### config.mk
export PLATFORM = ihp-sg13g2
export DESIGN_NAME = mem_stage_flat
export DESIGN_NICKNAME = d
export VERILOG_FILES = /design/src/rtl/mem_stage_if.sv /design/src/rtl/mem_stage.sv /design/src/flat_wrapper.sv
export SDC_FILE = /design/constraint.sdc
export NUM_CORES = 1
export LEC_CHECK = 0
export BUFFER_PORTS_ARGS = -buffer_cell sg13g2_buf_1
export CAP_MARGIN = 20
export CORE_ASPECT_RATIO = 0.8
export CORE_MARGIN = 17
export CORE_UTILIZATION = 35
export DETAILED_ROUTE_END_ITERATION = 8
export PLACE_DENSITY = 0.68
export SLEW_MARGIN = 15
export SYNTH_ARGS = -nofsm -noshare
export SYNTH_HDL_FRONTEND = slang
export SYNTH_SLANG_ARGS = --single-unit
### constraint.sdc
create_clock -name clk -period 2.7 [get_ports clk]
set_clock_uncertainty 0.15 [all_clocks]
set_input_delay 0.54 -clock clk [delete_from_list [all_inputs] [get_ports clk]]
set_output_delay 0.54 -clock clk [all_outputs]
set_load 0.03 [all_outputs]
### src/rtl/mem_stage_if.sv
// Data-bus bundle between the memory stage and the data memory: a req/ack
// handshake with word-aligned address, byte enables and replicated write data.
interface mem_stage_if;
    logic        mem_req;
    logic        mem_we;
    logic [31:0] mem_addr;
    logic [31:0] mem_wdata;
    logic [3:0]  mem_be;
    logic        mem_ack;
    logic [31:0] mem_rdata;

    modport master (
        output mem_req, mem_we, mem_addr, mem_wdata, mem_be,
        input  mem_ack, mem_rdata
    );

    modport slave (
        input  mem_req, mem_we, mem_addr, mem_wdata, mem_be,
        output mem_ack, mem_rdata
    );
endinterface

### src/rtl/mem_stage.sv
// Memory stage behind the execute ALU: runs one req/ack bus transaction per
// aligned memory opcode (3..11), stalls upstream meanwhile, and registers
// non-memory results straight through to writeback.
module mem_stage (
    input  logic               clk,
    input  logic               rst,
    input  logic               in_valid,
    input  logic               in_bubble,
    input  logic [4:0]         in_op,
    input  logic               in_is_load,
    input  logic [31:0]        in_result,
    input  logic [31:0]        in_store_data,
    input  logic [4:0]         in_tgt,
    output logic               stall_out,
    mem_stage_if.master        bus,
    output logic               wb_valid,
    output logic [4:0]         wb_tgt,
    output logic [31:0]        wb_data,
    output logic               exc_misaligned
);
    typedef enum logic {IDLE, BUSY} state_t;
    typedef enum logic [1:0] {SZ_WORD, SZ_DOUBLE, SZ_BYTE} size_t;

    state_t      state_q, state_d;
    size_t       size_q, size_d, in_size;
    logic [1:0]  off_q, off_d;
    logic [4:0]  tgt_q, tgt_d;
    logic        mem_req_q, mem_req_d;
    logic        mem_we_q, mem_we_d;
    logic [31:0] mem_addr_q, mem_addr_d;
    logic [31:0] mem_wdata_q, mem_wdata_d;
    logic [3:0]  mem_be_q, mem_be_d;
    logic        wb_valid_q, wb_valid_d;
    logic [4:0]  wb_tgt_q, wb_tgt_d;
    logic [31:0] wb_data_q, wb_data_d;
    logic        exc_q, exc_d;
    logic        accept, is_mem, misaligned, start;

    function automatic logic [3:0] steer_be(input size_t sz, input logic [1:0] off);
        case (sz)
            SZ_DOUBLE: steer_be = 4'b0011 << off;
            SZ_BYTE:   steer_be = 4'b0001 << off;
            default:   steer_be = 4'b1111;
        endcase
    endfunction

    function automatic logic [31:0] steer_wdata(input size_t sz, input logic [31:0] d);
        case (sz)
            SZ_DOUBLE: steer_wdata = {2{d[15:0]}};
            SZ_BYTE:   steer_wdata = {4{d[7:0]}};
            default:   steer_wdata = d;
        endcase
    endfunction

    function automatic logic [31:0] extract_load(input size_t sz, input logic [1:0] off,
                                                 input logic [31:0] r);
        case (sz)
            SZ_DOUBLE: extract_load = {16'h0, off[1] ? r[31:16] : r[15:0]};
            SZ_BYTE:   extract_load = {24'h0, r[8*off +: 8]};
            default:   extract_load = r;
        endcase
    endfunction

    always_comb begin
        is_mem  = (in_op >= 5'd3) && (in_op <= 5'd11);
        in_size = SZ_WORD;
        case (in_op)
            5'd4, 5'd7, 5'd10: in_size = SZ_DOUBLE;
            5'd5, 5'd8, 5'd11: in_size = SZ_BYTE;
            default:           in_size = SZ_WORD;
        endcase
        case (in_size)
            SZ_WORD:   misaligned = (in_result[1:0] != 2'b00);
            SZ_DOUBLE: misaligned = in_result[0];
            default:   misaligned = 1'b0;
        endcase
        accept    = (state_q == IDLE) && in_valid && !in_bubble;
        start     = accept && is_mem && !misaligned;
        // Upstream is released on the ack cycle so the next instruction lines up with IDLE.
        stall_out = start || ((state_q == BUSY) && !bus.mem_ack);
    end

    always_comb begin
        state_d     = state_q;
        size_d      = size_q;
        off_d       = off_q;
        tgt_d       = tgt_q;
        mem_req_d   = mem_req_q;
        mem_we_d    = mem_we_q;
        mem_addr_d  = mem_addr_q;
        mem_wdata_d = mem_wdata_q;
        mem_be_d    = mem_be_q;
        wb_valid_d  = 1'b0;
        wb_tgt_d    = wb_tgt_q;
        wb_data_d   = wb_data_q;
        exc_d       = 1'b0;
        case (state_q)
            IDLE: begin
                if (accept && !is_mem) begin
                    wb_valid_d = 1'b1;
                    wb_tgt_d   = in_tgt;
                    wb_data_d  = in_result;
                end else if (accept && misaligned) begin
                    exc_d = 1'b1;
                end else if (start) begin
                    state_d     = BUSY;
                    size_d      = in_size;
                    off_d       = in_result[1:0];
                    tgt_d       = in_tgt;
                    mem_req_d   = 1'b1;
                    mem_we_d    = !in_is_load;
                    mem_addr_d  = {in_result[31:2], 2'b00};
                    mem_be_d    = steer_be(in_size, in_result[1:0]);
                    mem_wdata_d = steer_wdata(in_size, in_store_data);
                end
            end
            default: begin
                if (bus.mem_ack) begin
                    state_d   = IDLE;
                    mem_req_d = 1'b0;
                    if (!mem_we_q) begin
                        wb_valid_d = 1'b1;
                        wb_tgt_d   = tgt_q;
                        wb_data_d  = extract_load(size_q, off_q, bus.mem_rdata);
                    end
                end
            end
        endcase
    end

    always_ff @(posedge clk) begin
        if (rst) begin
            state_q     <= IDLE;
            size_q      <= SZ_WORD;
            off_q       <= 2'b00;
            tgt_q       <= 5'd0;
            mem_req_q   <= 1'b0;
            mem_we_q    <= 1'b0;
            mem_addr_q  <= 32'h0;
            mem_wdata_q <= 32'h0;
            mem_be_q    <= 4'h0;
            wb_valid_q  <= 1'b0;
            wb_tgt_q    <= 5'd0;
            wb_data_q   <= 32'h0;
            exc_q       <= 1'b0;
        end else begin
            state_q     <= state_d;
            size_q      <= size_d;
            off_q       <= off_d;
            tgt_q       <= tgt_d;
            mem_req_q   <= mem_req_d;
            mem_we_q    <= mem_we_d;
            mem_addr_q  <= mem_addr_d;
            mem_wdata_q <= mem_wdata_d;
            mem_be_q    <= mem_be_d;
            wb_valid_q  <= wb_valid_d;
            wb_tgt_q    <= wb_tgt_d;
            wb_data_q   <= wb_data_d;
            exc_q       <= exc_d;
        end
    end

    assign bus.mem_req     = mem_req_q;
    assign bus.mem_we      = mem_we_q;
    assign bus.mem_addr    = mem_addr_q;
    assign bus.mem_wdata   = mem_wdata_q;
    assign bus.mem_be      = mem_be_q;
    assign wb_valid        = wb_valid_q;
    assign wb_tgt          = wb_tgt_q;
    assign wb_data         = wb_data_q;
    assign exc_misaligned  = exc_q;
endmodule

### src/flat_wrapper.sv
// flat-port wrapper written by rule: the top's interface ports become plain ports
module mem_stage_flat 
  (clk, rst, in_valid, in_bubble, in_op, in_is_load, in_result, in_store_data, in_tgt, stall_out, wb_valid, wb_tgt, wb_data, exc_misaligned, bus_mem_req, bus_mem_we, bus_mem_addr, bus_mem_wdata, bus_mem_be, bus_mem_ack, bus_mem_rdata);
  mem_stage_if bus_i ();
  input  logic clk;
  input  logic rst;
  input  logic in_valid;
  input  logic in_bubble;
  input  logic [4:0] in_op;
  input  logic in_is_load;
  input  logic [31:0] in_result;
  input  logic [31:0] in_store_data;
  input  logic [4:0] in_tgt;
  output logic stall_out;
  output logic wb_valid;
  output logic [4:0] wb_tgt;
  output logic [31:0] wb_data;
  output logic exc_misaligned;
  output wire logic [$bits(bus_i.mem_req)-1:0] bus_mem_req;
  output wire logic [$bits(bus_i.mem_we)-1:0] bus_mem_we;
  output wire logic [$bits(bus_i.mem_addr)-1:0] bus_mem_addr;
  output wire logic [$bits(bus_i.mem_wdata)-1:0] bus_mem_wdata;
  output wire logic [$bits(bus_i.mem_be)-1:0] bus_mem_be;
  input wire logic [$bits(bus_i.mem_ack)-1:0] bus_mem_ack;
  input wire logic [$bits(bus_i.mem_rdata)-1:0] bus_mem_rdata;
  assign bus_mem_req = bus_i.mem_req;
  assign bus_mem_we = bus_i.mem_we;
  assign bus_mem_addr = bus_i.mem_addr;
  assign bus_mem_wdata = bus_i.mem_wdata;
  assign bus_mem_be = bus_i.mem_be;
  assign bus_i.mem_ack = bus_mem_ack;
  assign bus_i.mem_rdata = bus_mem_rdata;
  mem_stage u_core (.clk(clk), .rst(rst), .in_valid(in_valid), .in_bubble(in_bubble), .in_op(in_op), .in_is_load(in_is_load), .in_result(in_result), .in_store_data(in_store_data), .in_tgt(in_tgt), .stall_out(stall_out), .bus(bus_i), .wb_valid(wb_valid), .wb_tgt(wb_tgt), .wb_data(wb_data), .exc_misaligned(exc_misaligned));
endmodule
# Yosys cells after proc, flatten, opt, wreduce, memory -nomap -nowiden
# Cells that the tools add are included.
word_totals:
  reg_bits: 117
  input_bits: 112
  out_inout_bits: 110
  elab_cells: 88
op_classes:
  magnitude_cmp: 2
  eq_ne: 14
  shift: 3
  mux: 29
  n_bitwise: 3
  n_reduce_logical: 24
ops:
  columns: ["op", "count"]
  rows:
  - ["$mux 32", 4]
  - ["$pmux 32 s2", 2]
  - ["$shiftx 32x6->8", 1]
  - ["$mux 5", 4]
  - ["$mux 16", 1]
  - ["$eq 5x3->1 const B", 3]
  - ["$eq 5x4->1 const B", 3]
  - ["$mux 1", 15]
  - ["$reduce_or 3->1", 3]
  - ["$logic_and 1x1->1", 8]
  - ["$pmux 4 s2", 1]
  - ["$reduce_and 4->1", 2]
  - ["$reduce_bool 2->1", 3]
  - ["$ge 5x2->1 const B", 1]
  - ["$le 5x4->1 const B", 1]
  - ["$logic_not 1->1", 5]
  - ["$eq 2x1->1 const B", 2]
  - ["$eq 2x2->1 const B", 2]
  - ["$ne 2x1->1 const B", 2]
  - ["$ne 2x2->1 const B", 2]
  - ["$pmux 2 s2", 1]
  - ["$shl 1x2->4 const A", 1]
  - ["$shl 2x2->4 const A", 1]
  - ["$not 1->1", 3]
  - ["4 further kinds", 4]

# Logic depth before layout (Yosys ltp)
# Gate-level depths: netlist (run 1).
depth:
  ltp_word: 11
  mapped_depth: 11
  ltp_nobuf: 6

# Worst setup path after synthesis (run 1)
# No wires, ideal clock.
synth_timing:
  kind: "in2out"
  from: "input in_op[1]"
  to: "output stall_out"
  arrival_time_ns: 1.467
  required_ns: 2.010
  slack_ns: 0.543
  path_stages: 8
  n_path_buf: 3
  cell_sequence: "buf_8 and2_2 and2_1 a221oi_1 a21o_1 buf_8 buf_8 o21ai_1"
synth_between:
  elab_chain_len: 8
  word_cells_on_any_way: 19
  cone_classes: "order compare (2); eq/ne (7); mux (2); reduce/logical (8)"
synth_rtl:
  columns: ["item", "line_no", "text"]
  rows:
  - ["start, declared", "flat_wrapper.sv:9", "input logic [4:0] in_op;"]
  - ["$eq 5x3->1 or $eq 5x4->1 (tied branches)", "mem_stage.sv:67", "case (in_op)"]
  - ["$reduce_or 3->1", "mem_stage.sv:67", null]
  - ["$pmux 2 s2", "mem_stage.sv:67", null]
  - ["$eq 2x1->1 or $logic_not 2->1 (tied branches)", "mem_stage.sv:72", "case (in_size)"]
  - ["$pmux 1 s2", "mem_stage.sv:72", null]
  - ["$logic_not 1->1", "mem_stage.sv:78", "start = accept && is_mem && !misaligned;"]
  - ["$logic_and 1x1->1 (*)", "mem_stage.sv:78", null]
  - ["$logic_or 1x1->1 (*)", "mem_stage.sv:80", "stall_out = start || ((state_q == BUSY) && !bus.mem_ack);"]
  - ["end, declared", "flat_wrapper.sv:14", "output logic stall_out;"]
# Mark *: on every way between the ends. The rest lies on a longest branch, timed or not.

# Worst setup path after layout (run 1)
# Ends and elaborated chain as after synthesis.

==> impl_summary.md, run 1 <==
Run status
The run finished, with violations left. The final reports fail on fanout limit.

Critical path
The critical path is of the in -> out type. For the worst setup path, the data required time is 2010 ps. The worst setup path is captured at an output pin.

STA classifies the critical path startpoint as an input pin. The number of cells on the worst reg-to-reg path is 8. Data on the critical path arrives at its endpoint at 1650 ps. Along the worst path, the maximum fanout reaches 7.

Clocking
Once the clock tree was built, the setup fixing pass inserted 0 buffers. The clock tree from TritonCTS is done. The H-tree depth is 5.

The clock transition at the registers of the reported paths is 20 ps. Counting the buffers created by CTS gives 49. In this run, post-CTS hold repair placed 0 buffers. In this run, post-CTS repair resized a total of 0 instances. The clock root buffer is sg13g2_buf_8. The maximum buffer depth of the clock tree is 3. The clock network latency to the later pin of the worst-skew pair is 370 ps.

The CTS sink count is 117.

STA
The number of endpoints failing setup at the final stage is 0. The number of max-fanout violations in the final report is 1. The number of pins exceeding their max-slew limit in the final report is 0. For the final routed database, the setup TNS stands at 0 ps. The remaining max-slew budget at the tightest pin is 77.3%.

The final number of hold-violating endpoints is 0. Setup repair after global routing left no endpoint under its margin. The pin slew with the least headroom to its limit is 569 ps. Derived from the worst setup path, the maximum achievable clock frequency is 427 MHz. The final critical path takes up between 80% and 90% of the cycle. Subtracting the final worst setup slack from the clock period gives 2340 ps.

Yosys
In this run, synthesis produced a sequential element count of 117. The post-synthesis instance total is around 710. The average cell area after synthesis is 16.0 um^2. Ranked by total cell area, the synthesized netlist is headed by sg13g2_dfrbpq_1 51%, sg13g2_nand2_1 8.9%, sg13g2_a21oi_1 6.1%. Of all cell types, the one taking the most synthesized area is sg13g2_dfrbpq_1.

The share of the synthesized area in the top cell type is between 50% and 60%. The count of unique library cells instantiated by Yosys is 29. The proportion of synthesized chip area in sequential cells is between 50% and 60%. The warning count from the yosys run is 1.

Summing every instance area after synthesis gives around 11,000 um^2.

Job
Across the run, the number of max-cap violations was 0.

GRT
Entering global routing, the biggest net connects 17 pins. The total overflow left after global routing is 0. In the global route stage, overall resource usage came out at 9.12%. The first global-routing pass estimated approximately 47,000 um of wire. The number of antenna violations at the first check in global routing came to 0. The number of global-route vias before repair came to around 6,500.

Floorplanning
The initial cell density of the core is 35.5%. The core region is 31,900 um^2. The die is between 150 and 200 um tall. The horizontal die dimension is 235 um. Pin placement for this block handled 222 I/O pins.

The number of tap cells added at floorplan is 0. The row count is between 40 and 50. The area of the die is 45,800 um^2.

Placed design
The count of input and output buffers is 219. The area of placed instances is approximately 14,000 um^2. In this run, placement finished with an instance count of 1,063. The routability congestion estimate from global placement is between 0.5 and 0.6. Detailed placement ended at an HPWL of 26,000 um.

Routing
The first-pass detailed-route iteration total is 5. The overall routed net length is 31,700 um. The DRC violation count after routing is 0. The number of DRC markers in iteration 0 is 410.

The antenna violation net count after detailed routing is 0. The number of vias in the routed layout is 6,198. In the routed layout, each cell is associated on average with a via count of between 5 and 6. After detailed routing, the average wire length per cell comes to 28.2 um.

Layout
The number of cells in the finished layout apart from fillers is about 1,100. The net count of the finished layout is between 1,000 and 1,500. The count of antenna diodes in the layout is 0. The relative area change from synthesis to final layout is 33.9%. The post-route netlist has 5.43% of its cells at a drive strength greater than 1. Summing all multi-input logic gate instances after layout gives between 4000 and 5000 um^2.

The finished cells cover 15,100 um^2. Leaving out fill and tap cells, the most frequent cells in the layout are 299 x sg13g2_buf_1, 139 x sg13g2_nand2_1, 117 x sg13g2_dfrbpq_1, 117 x sg13g2_tiehi, 76 x sg13g2_a21oi_1. The commonest non-fill, non-tap cell in the layout is sg13g2_buf_1.

The filler cell count in the final layout is about 2,000. The area occupied by registers is ~5700 um^2.

Hold path
The classification of the worst-slack hold path is reg -> reg. The cell depth of the worst min-delay path is 2.

Pwr
The analysis attributes to net switching a power of 0.000952 W. The internal power summed over all cells is 0.00429 W. The relative contribution of sequential cells to total power is 46.5%. The power density over cell area is ~350 nW/um^2. The fraction of power consumed by combinational cells is 6.3%.

The proportion of total power due to net switching is around 18%. The worst voltage drop across the vdd grid is around 9.3 mV. The leakage power is 1110 nW. The total power after layout is 0.00524 W. The clock network is responsible for a little under half of the overall power.
## layout make-up
class                      instances  share of cell area [%]
sequential                       117                    37.8
multi-input combinational        501                    30.7
timing repair buffer             306                    14.7
clock buffer                      49                    9.93
tie                              119                    5.70
inverter                          20                   0.719
clock inverter                    11                   0.395
## critical path, cell delays in order
cell and delay (ps):
sg13g2_buf_1 120, sg13g2_and2_2 160, sg13g2_o21ai_1 130, sg13g2_or4_1 250
sg13g2_a21o_1 150, sg13g2_o21ai_1 80, sg13g2_buf_1 220
## final timing paths
path,startpoint,to,slack [ps]
max,in_op[1],stall_out,360
min,u_core.bus.mem_addr[21]$_SDFFE_PP0P_,u_core.bus.mem_addr[21]$_SDFFE_PP0P_,140
max reg2reg,u_core.state_q$_SDFF_PP0_,u_core.bus.mem_wdata[20]$_SDFFE_PP0P_,970
min reg2reg,u_core.bus.mem_addr[21]$_SDFFE_PP0P_,u_core.bus.mem_addr[21]$_SDFFE_PP0P_,140
## flip-flops by register name, summed over array words and instances (netlist names)
register	cells
u_core.bus.mem_we	1
u_core.state_q	1
u_core.exc_misaligned	1
u_core.wb_data	32
u_core.bus.mem_wdata	32
u_core.wb_tgt	5
u_core.bus.mem_be	4
u_core.size_q	2
u_core.off_q	2
u_core.wb_valid	1
u_core.tgt_q	5
u_core.bus.mem_addr	30
u_core.bus.mem_req	1
## kinds of logic (layout without fill, tap and decap cells)
logic type,count (synthesis),count (layout),synth area share (%)
other,2,119,0.128
AND/OR/NAND/NOR,313,313,22.3
flip-flops,117,117,50.7
AO/OA/AOI/OAI,171,171,16.0
multiplexers,17,17,2.73
buffers and inverters,88,386,8.15
## routing by layer
metal   GRT usage, %  routed length (um)  vias up
Metal5             0                  45        -
Metal4        0.0187                 811        4
Metal3          15.8               14900      138
Metal2          21.1               15900     2828
Metal1             -                   -     3228
## synthesized netlist by cell type
cell type	number
sg13g2_and2_2	1
sg13g2_a22oi_1	10
sg13g2_tiehi	1
sg13g2_a21oi_2	2
sg13g2_buf_16	2
sg13g2_buf_2	7
sg13g2_nor3_1	48
sg13g2_a221oi_1	41
sg13g2_and2_1	5
sg13g2_inv_1	20
sg13g2_a21o_1	3
sg13g2_dfrbpq_1	117
sg13g2_nand3b_1	3
sg13g2_a21oi_1	76
sg13g2_or2_1	3
sg13g2_nand3_1	9
sg13g2_buf_1	41
sg13g2_nor2b_1	16
sg13g2_nand2b_1	9
sg13g2_o21ai_1	39
sg13g2_buf_8	11
sg13g2_mux2_1	17
sg13g2_nor2b_2	2
sg13g2_nor2_1	68
sg13g2_or4_1	1
sg13g2_buf_4	7
sg13g2_and3_1	9
sg13g2_nand2_1	139
sg13g2_tielo	1
## stage by stage
| stage | worst slack [ps] | util (%) | hold slack [ps] |
|---|---|---|---|
| after floorplan | 543 | - | 128 |
| after global placement | 292 | 42.6 | 133 |
| after detailed placement | 244 | 42.6 | 137 |
| after CTS | 359 | 47.6 | 144 |
| after global routing | 284 | 47.6 | 156 |
| final | 360 | 47.6 | 143 |
## power by group through the flow
| stage | clock network (W) | registers (W) | logic [W] |
|---|---|---|---|
| 3_5_place_dp | 0 | 0.00246 | 0.000327 |
| 2_1_floorplan | 0 | 0.00250 | 0.000155 |
| 5_1_grt | 0.00259 | 0.00244 | 0.000366 |
| 3_3_place_gp | 0 | 0.00245 | 0.000325 |
| 6_report | 0.00248 | 0.00244 | 0.000331 |
| 4_1_cts | 0.00249 | 0.00244 | 0.000329 |
Power figures use the tool's default switching activity.
==> run 2: changes to the inputs <==
CELL_PAD_IN_SITES_DETAIL_PLACEMENT = 1   (was not set)
CELL_PAD_IN_SITES_GLOBAL_PLACEMENT = 1   (was not set)
PLACE_DENSITY = 0.83   (was 0.68)
==> impl_summary.md, run 2 (synthesis gave the netlist of run 1 again) <==
Floorplanning
The total I/O pin count is 222 (unchanged). The row count is 42 (unchanged). The standard cell core area is 31,900 um^2 (unchanged).

The height of the die was 195 um (unchanged). The area of the die was 45,800 um^2 (unchanged). The horizontal die dimension is 235 um (unchanged). The number of tap cells added at floorplan was 0 (unchanged). The initial cell density of the core is 35.5% (unchanged).

STA
The upper clock frequency limit was 433 MHz (+1.4%). The final number of hold-violating endpoints is 0 (unchanged). Setup repair after global routing left no endpoint under its margin. The clock period minus worst slack is 2310 ps (-33.1 ps). The summed negative setup slack over all endpoints was 0 ps (unchanged). The number of max-fanout violations in the final report is 1 (unchanged). The remaining max-slew budget at the tightest pin came to 76.2% (-1.1 points).

The number of endpoints failing setup at the final stage is 0 (unchanged). The number of pins exceeding their max-slew limit in the final report is 0 (unchanged). The post-route fraction of the period consumed by the critical path is 85.5% (-1.2 points). The worst-case hold slack is 146 ps (+3.10 ps).

The pin slew with the least headroom to its limit was 597 ps (+28.1 ps).

Routing
The first-pass detailed-route iteration total came to 7 (+2). The length of routed Metal3 wiring was 15,200 um (+1.4%). The number of DRC markers in iteration 0 came to 268 (-35%). The Metal4 layer wire length in the routed design was 652 um (-20%). The total routed wire length on the Metal2 layer is 17,400 um (+9.2%).

The number of vias per cell is 5.51 (-0.18%). The antenna violation net count after detailed routing is 0 (unchanged). The number of vias in the routed layout is 6,159 (-0.63%). The overall routed net length is 33,200 um (+4.6%). The DRC violation count after routing is 0 (unchanged). The mean routed wirelength per cell is 29.7 um (+5.1%).

Pwr
The internal power summed over all cells came to 0.00429 W (about the same). The relative contribution of sequential cells to total power came to 46.3% (-0.2 points). The worst voltage drop across the vdd grid is 7.25 mV (-22%).

The leakage power is 1010 nW (-8.7%). The proportion of total power due to net switching is 18.4% (+0.22 points). The power density over cell area is 348 nW/um^2 (+0.42%). The clock group share of total power is 47.3% (about the same).

The power spent charging and discharging nets came to 0.000966 W (+1.5%). The fraction of power consumed by combinational cells is 6.4% (about the same).

Layout
The commonest non-fill, non-tap cell in the layout is sg13g2_buf_1. The top cell types in the final layout, fill and taps aside, are 293 x sg13g2_buf_1, 139 x sg13g2_nand2_1, 117 x sg13g2_dfrbpq_1, 117 x sg13g2_tiehi, 76 x sg13g2_a21oi_1. The count of antenna diodes in the layout is 0 (unchanged). Compared with the post-synthesis result, the final layout area differs by 33.7%. The net count reported at finish is 1,221 (-0.41%). The final core utilization is 47.5% (-0.063 points).

The ratio of cells with drive above 1 in the final layout is 5.55% (+0.11 points).

Critical path
STA classifies the critical path startpoint as an input pin. The biggest fanout along the worst timing path was 7 (unchanged). The slowest stage of the critical path is the sg13g2_or4_1 cell.

The startpoint identified for the worst register-to-register timing path is u_core.state_q$_SDFF_PP0_. The required arrival time at the worst endpoint is 2010 ps (about the same). The setup path with the least slack is of type in -> out. The startpoint of the worst setup timing path is in_op[1].

The signal on the critical path passes through buf_1, and2_2, o21ai_1, or4_1, a21o_1, o21ai_1, buf_1. The reg2reg setup slack is 1050 ps (+80 ps). The arrival time at the worst endpoint is 1620 ps (-30 ps). The delay of the slowest critical-path stage is 240 ps (about the same).

STA classifies the critical path endpoint as an output pin.

Clocking
TritonCTS built the clock tree. The total clock buffers created by CTS came to 49 (unchanged). The clock root buffer is sg13g2_buf_8. The H-tree depth is 5 (unchanged). The clock transition at the registers of the reported paths is 20 ps (about the same).

The number of hold buffers added after CTS is 0 (unchanged). The maximum buffer depth of the clock tree is 3 (unchanged). The clock network latency to the later pin of the worst-skew pair is 370 ps (about the same). The post-CTS setup repair buffer count is 0 (unchanged). The CTS sink count was 117 (unchanged). The total of cells resized after clock tree synthesis is 0 (unchanged).

Hold path
The classification of the worst-slack hold path is reg -> reg. The worst hold path begins at u_core.bus.mem_addr[7]$_SDFFE_PP0P_.

GRT
The combined global-route utilization of all metal layers was 9.40% (+0.29 points). The number of antenna violations at the first check in global routing is 0 (unchanged). The number of global-route vias before repair came to 6,576 (+1.0%). The overall overflow remaining after global route was 0 (unchanged).

The maximum number of pins on one net before global-route repair is 17 (unchanged). The wire length of the first global-routing pass is 48,800 um (+3.1%).

Run status
The flow ran to the end, but the final reports show violations. The final reports fail on fanout limit.

Placed design
The routability congestion estimate from global placement is 0.548 (-3.3%). The HPWL reported at the end of detailed placement is 26,800 um (+3.0%). The count of input and output buffers is 219 (unchanged).

Job
The number of max-cap violations was 0 (unchanged).
[run 2: area by class of cell]
cell class | count | area, um^2
Sequential cell | 117 | 5730
Timing Repair Buffer | 301 | 2210
Multi-Input combinational cell | 501 | 4640
Clock buffer | 49 | 1500
Inverter | 20 | 109
Tie cell | 119 | 864
Fill cell | 2293 | 16700
Clock inverter | 11 | 59.9
[run 2: through the flow]
| stage | instance area, um^2 | cells | total power, W | setup slack, ps |
|---|---|---|---|---|
| finish | 15100 | 1118 | 0.00526 | 393 |
| global placement | 13600 | 1058 | 0.00278 | 389 |
| detailed placement | 13600 | 1058 | 0.00279 | 290 |
| CTS | 15100 | 1118 | 0.00528 | 395 |
| floorplan | 12200 | 825 | 0.00265 | 543 |
| global route | 15100 | 1118 | 0.00541 | 295 |
[run 2: metal layers]
metal	up-vias	GRT usage [%]	share of wire [%]
Metal1	3221	-	-
Metal2	2849	22.6	52
Metal3	89	15.6	46
Metal4	0	0	2.0
Metal5	-	0	0
[run 2: worst max-delay path, delay by kind of cell]
kind,cells,cell delay [ps]
AO/OA/AOI/OAI,3,370
buffers and inverters,2,310
AND/OR/NAND/NOR,2,400
[run 2: final timing paths]
| check | to | cells after the start |
|---|---|---|
| setup / recovery | stall_out | 7 |
| hold / removal | u_core.bus.mem_addr[7]$_SDFFE_PP0P_ | 2 |
| setup reg to reg | u_core.bus.mem_addr[21]$_SDFFE_PP0P_ | 7 |
| hold reg to reg | u_core.bus.mem_addr[7]$_SDFFE_PP0P_ | 2 |
[run 2: power by group through the flow]
| stage | clock (W) | sequential, W | combinational [W] |
|---|---|---|---|
| finish | 0.00249 | 0.00244 | 0.000336 |
| floorplan | 0 | 0.00250 | 0.000155 |
| global route | 0.00260 | 0.00244 | 0.000370 |
| global placement | 0 | 0.00245 | 0.000325 |
| CTS | 0.00251 | 0.00244 | 0.000335 |
| detailed placement | 0 | 0.00245 | 0.000331 |
==> run 3: changes to the inputs <==
clock period = 2.98 ns   (was 2.7 ns; I/O delays follow)
==> impl_summary.md, run 3 (synthesis gave the netlist of run 1 again) <==
Run status
The run finished, with violations left. The final reports fail on fanout limit.

Critical path
The critical path goes through buf_1, and2_2, o21ai_1, or4_1, a21o_1, o21ai_1, buf_1. The delay of the slowest critical-path stage came to 240 ps (about the same). The required arrival time at the worst endpoint is 2230 ps (+220 ps). The startpoint identified for the worst register-to-register timing path is u_core.state_q$_SDFF_PP0_. The buffering stage count on the worst path with inverters included is 2 (unchanged). The startpoint of the worst setup timing path is in_op[1]. By startpoint and endpoint, the worst setup path is classified as in -> out. The critical path capture point type is an output pin. The startpoint class of the critical path is an input pin. The kind of cell adding the most delay to the critical path is simple AND/OR/NAND/NOR gates. The reg2reg setup slack came to 1240 ps (+190 ps). The biggest fanout along the worst timing path came to 7 (unchanged).

The cell with the largest stage delay on the worst path is sg13g2_or4_1. The number of cells traversed by the worst register-to-register path was 7 (unchanged). The endpoint identified for the worst register-to-register timing path is u_core.bus.mem_addr[23]$_SDFFE_PP0P_. The arrival time at the worst endpoint is 1710 ps (+90 ps).

Routing
The antenna violation net count after detailed routing came to 0 (unchanged). The mean routed wirelength per cell was 30.0 um (+1.0%). The number of DRC markers in iteration 0 came to 299 (+12%). The number of vias per cell came to 5.49 (-0.32%). The overall routed net length is 33,600 um (+1.3%). The DRC violation count after routing came to 0 (unchanged). The number of vias in the routed layout was 6,156 (-0.049%). The first-pass detailed-route iteration total is 5 (-2).

Floorplanning
The horizontal die dimension came to 235 um (unchanged). The area of the die is 45,800 um^2 (unchanged). The standard cell core area is 31,900 um^2 (unchanged). The height of the die is 195 um (unchanged). The initial cell density of the core came to 35.5% (unchanged).

The row count was 42 (unchanged). The number of tap cells added at floorplan came to 0 (unchanged). The total I/O pin count is 222 (unchanged).

STA
Derived from the worst setup path, the maximum achievable clock frequency is 407 MHz. The clock period minus worst slack is 2460 ps. The number of max-fanout violations in the final report is 1 (unchanged). Setup repair after global routing left no endpoint under its margin. The summed negative setup slack over all endpoints was 0 ps (unchanged). The number of endpoints failing setup at the final stage is 0 (unchanged). The remaining max-slew budget at the tightest pin was 85.6% (+9.4 points). The number of pins exceeding their max-slew limit in the final report was 0 (unchanged).

Dividing the final minimum period by the clock period gives 82.4%. The pin slew with the least headroom to its limit is 362 ps (-235 ps). The final number of hold-violating endpoints is 0 (unchanged).

Pwr
The power density over cell area is 315 nW/um^2 (-9.4%). The total power after layout is 0.00476 W (-9.5%). The leakage power is 1010 nW (-0.24%). The worst voltage drop across the vdd grid is 5.13 mV (-29%).

Layout
The area occupied by registers came to 5730 um^2 (unchanged). The net count reported at finish was 1,224 (+0.25%). The ratio of cells with drive above 1 in the final layout is 5.00% (-0.55 points). The filler cell count in the final layout is 2,310 (+0.74%). The top cell types in the final layout, fill and taps aside, are 302 x sg13g2_buf_1, 139 x sg13g2_nand2_1, 117 x sg13g2_dfrbpq_1, 117 x sg13g2_tiehi, 76 x sg13g2_a21oi_1. The count of antenna diodes in the layout was 0 (unchanged). The commonest non-fill, non-tap cell in the layout is sg13g2_buf_1. The relative area change from synthesis to final layout is 33.7% (about the same). The area of the multi-input gates was 4640 um^2 (unchanged).

GRT
The combined global-route utilization of all metal layers is 9.66% (+0.25 points). The maximum number of pins on one net before global-route repair was 17 (unchanged). The number of global-route vias before repair is 6,760 (+2.8%).

The number of antenna violations at the first check in global routing is 0 (unchanged). The overall overflow remaining after global route is 0 (unchanged). The wire length of the first global-routing pass came to 50,300 um (+3.1%).

Hold path
The worst hold path begins at u_core.bus.mem_addr[25]$_SDFFE_PP0P_. The cell depth of the worst min-delay path is 2 (unchanged). The worst min-delay path endpoint is u_core.bus.mem_addr[25]$_SDFFE_PP0P_.

The path class of the tightest hold or removal check is reg -> reg.

Placed design
The count of input and output buffers was 219 (unchanged). The routability congestion estimate from global placement is 0.550 (+0.35%). The HPWL reported at the end of detailed placement is 27,300 um (+1.7%).

Clocking
The total of cells resized after clock tree synthesis is 0 (unchanged). The H-tree depth is 5 (unchanged). The clock root buffer is sg13g2_buf_8. The maximum buffer depth of the clock tree is 3 (unchanged). The clock tree from TritonCTS is done.

The clock transition at the registers of the reported paths is 20 ps (about the same). The post-CTS setup repair buffer count is 0 (unchanged). The CTS sink count was 117 (unchanged). The number of hold buffers added after CTS is 0 (unchanged). The total clock buffers created by CTS was 49 (unchanged).

The clock network latency to the later pin of the worst-skew pair is 370 ps (about the same).

Job
The number of max-cap violations is 0 (unchanged).
[run 3: changes by cell type in the layout (fill, tap and decap cells not counted)]
cell	delta
sg13g2_buf_2	-5
sg13g2_buf_1	+9
sg13g2_buf_8	-1
[run 3: stage by stage]
step | hold WS, ps | std cells | area, um^2 | utilization [%] | worst slack [ps]
final | 145 | 1121 | 15100 | 47.5 | 523
after global routing | 161 | 1121 | 15100 | 47.5 | 421
after CTS | 147 | 1121 | 15100 | 47.5 | 523
after detailed placement | 140 | 1061 | 13600 | 42.6 | 459
after global placement | 132 | 1061 | 13600 | 42.6 | 513
after floorplan | 128 | 825 | 12200 | - | 711
[run 3: final cells by class]
cell class	count	area share [%]
Sequential cell	117	37.9
Clock inverter	11	0.396
Multi-Input combinational cell	501	30.7
Inverter	20	0.720
Tie cell	119	5.71
Timing Repair Buffer	304	14.6
Clock buffer	49	9.95
[run 3: routing by layer]
| metal | up-vias | wire, um | GRT usage, % |
|---|---|---|---|
| Metal5 | - | 5 | 0 |
| Metal4 | 2 | 527 | 0 |
| Metal3 | 92 | 15300 | 15.9 |
| Metal2 | 2833 | 17800 | 23.4 |
| Metal1 | 3229 | - | - |
[run 3: worst max-delay path by stage]
stage                                                end  slack, ps  cells after the start
global route                                   stall_out        420                      7
finish                                         stall_out        520                      7
detailed placement  u_core.bus.mem_addr[30]$_SDFFE_PP0P_        460                     10
global placement    u_core.bus.mem_addr[26]$_SDFFE_PP0P_        510                     10
CTS                                            stall_out        520                      7
floorplan                                      stall_out        710                      8
[run 3: worst register-to-register path, stage by stage (launching register included)]
cell and delay, ps:
sg13g2_dfrbpq_1 260, sg13g2_or4_1 190, sg13g2_a21o_1 170, sg13g2_buf_1 200
sg13g2_buf_1 230, sg13g2_buf_1 220, sg13g2_nand2_1 100, sg13g2_a21oi_1 90
[run 3: report_power, final]
part | switching, W | total [W] | internal, W
sequential | 0.0000163 | 0.00221 | 0.00219
clock | 0.000651 | 0.00225 | 0.00160
combinational | 0.000206 | 0.000303 | 0.0000966
total | 0.000874 | 0.00476 | 0.00389
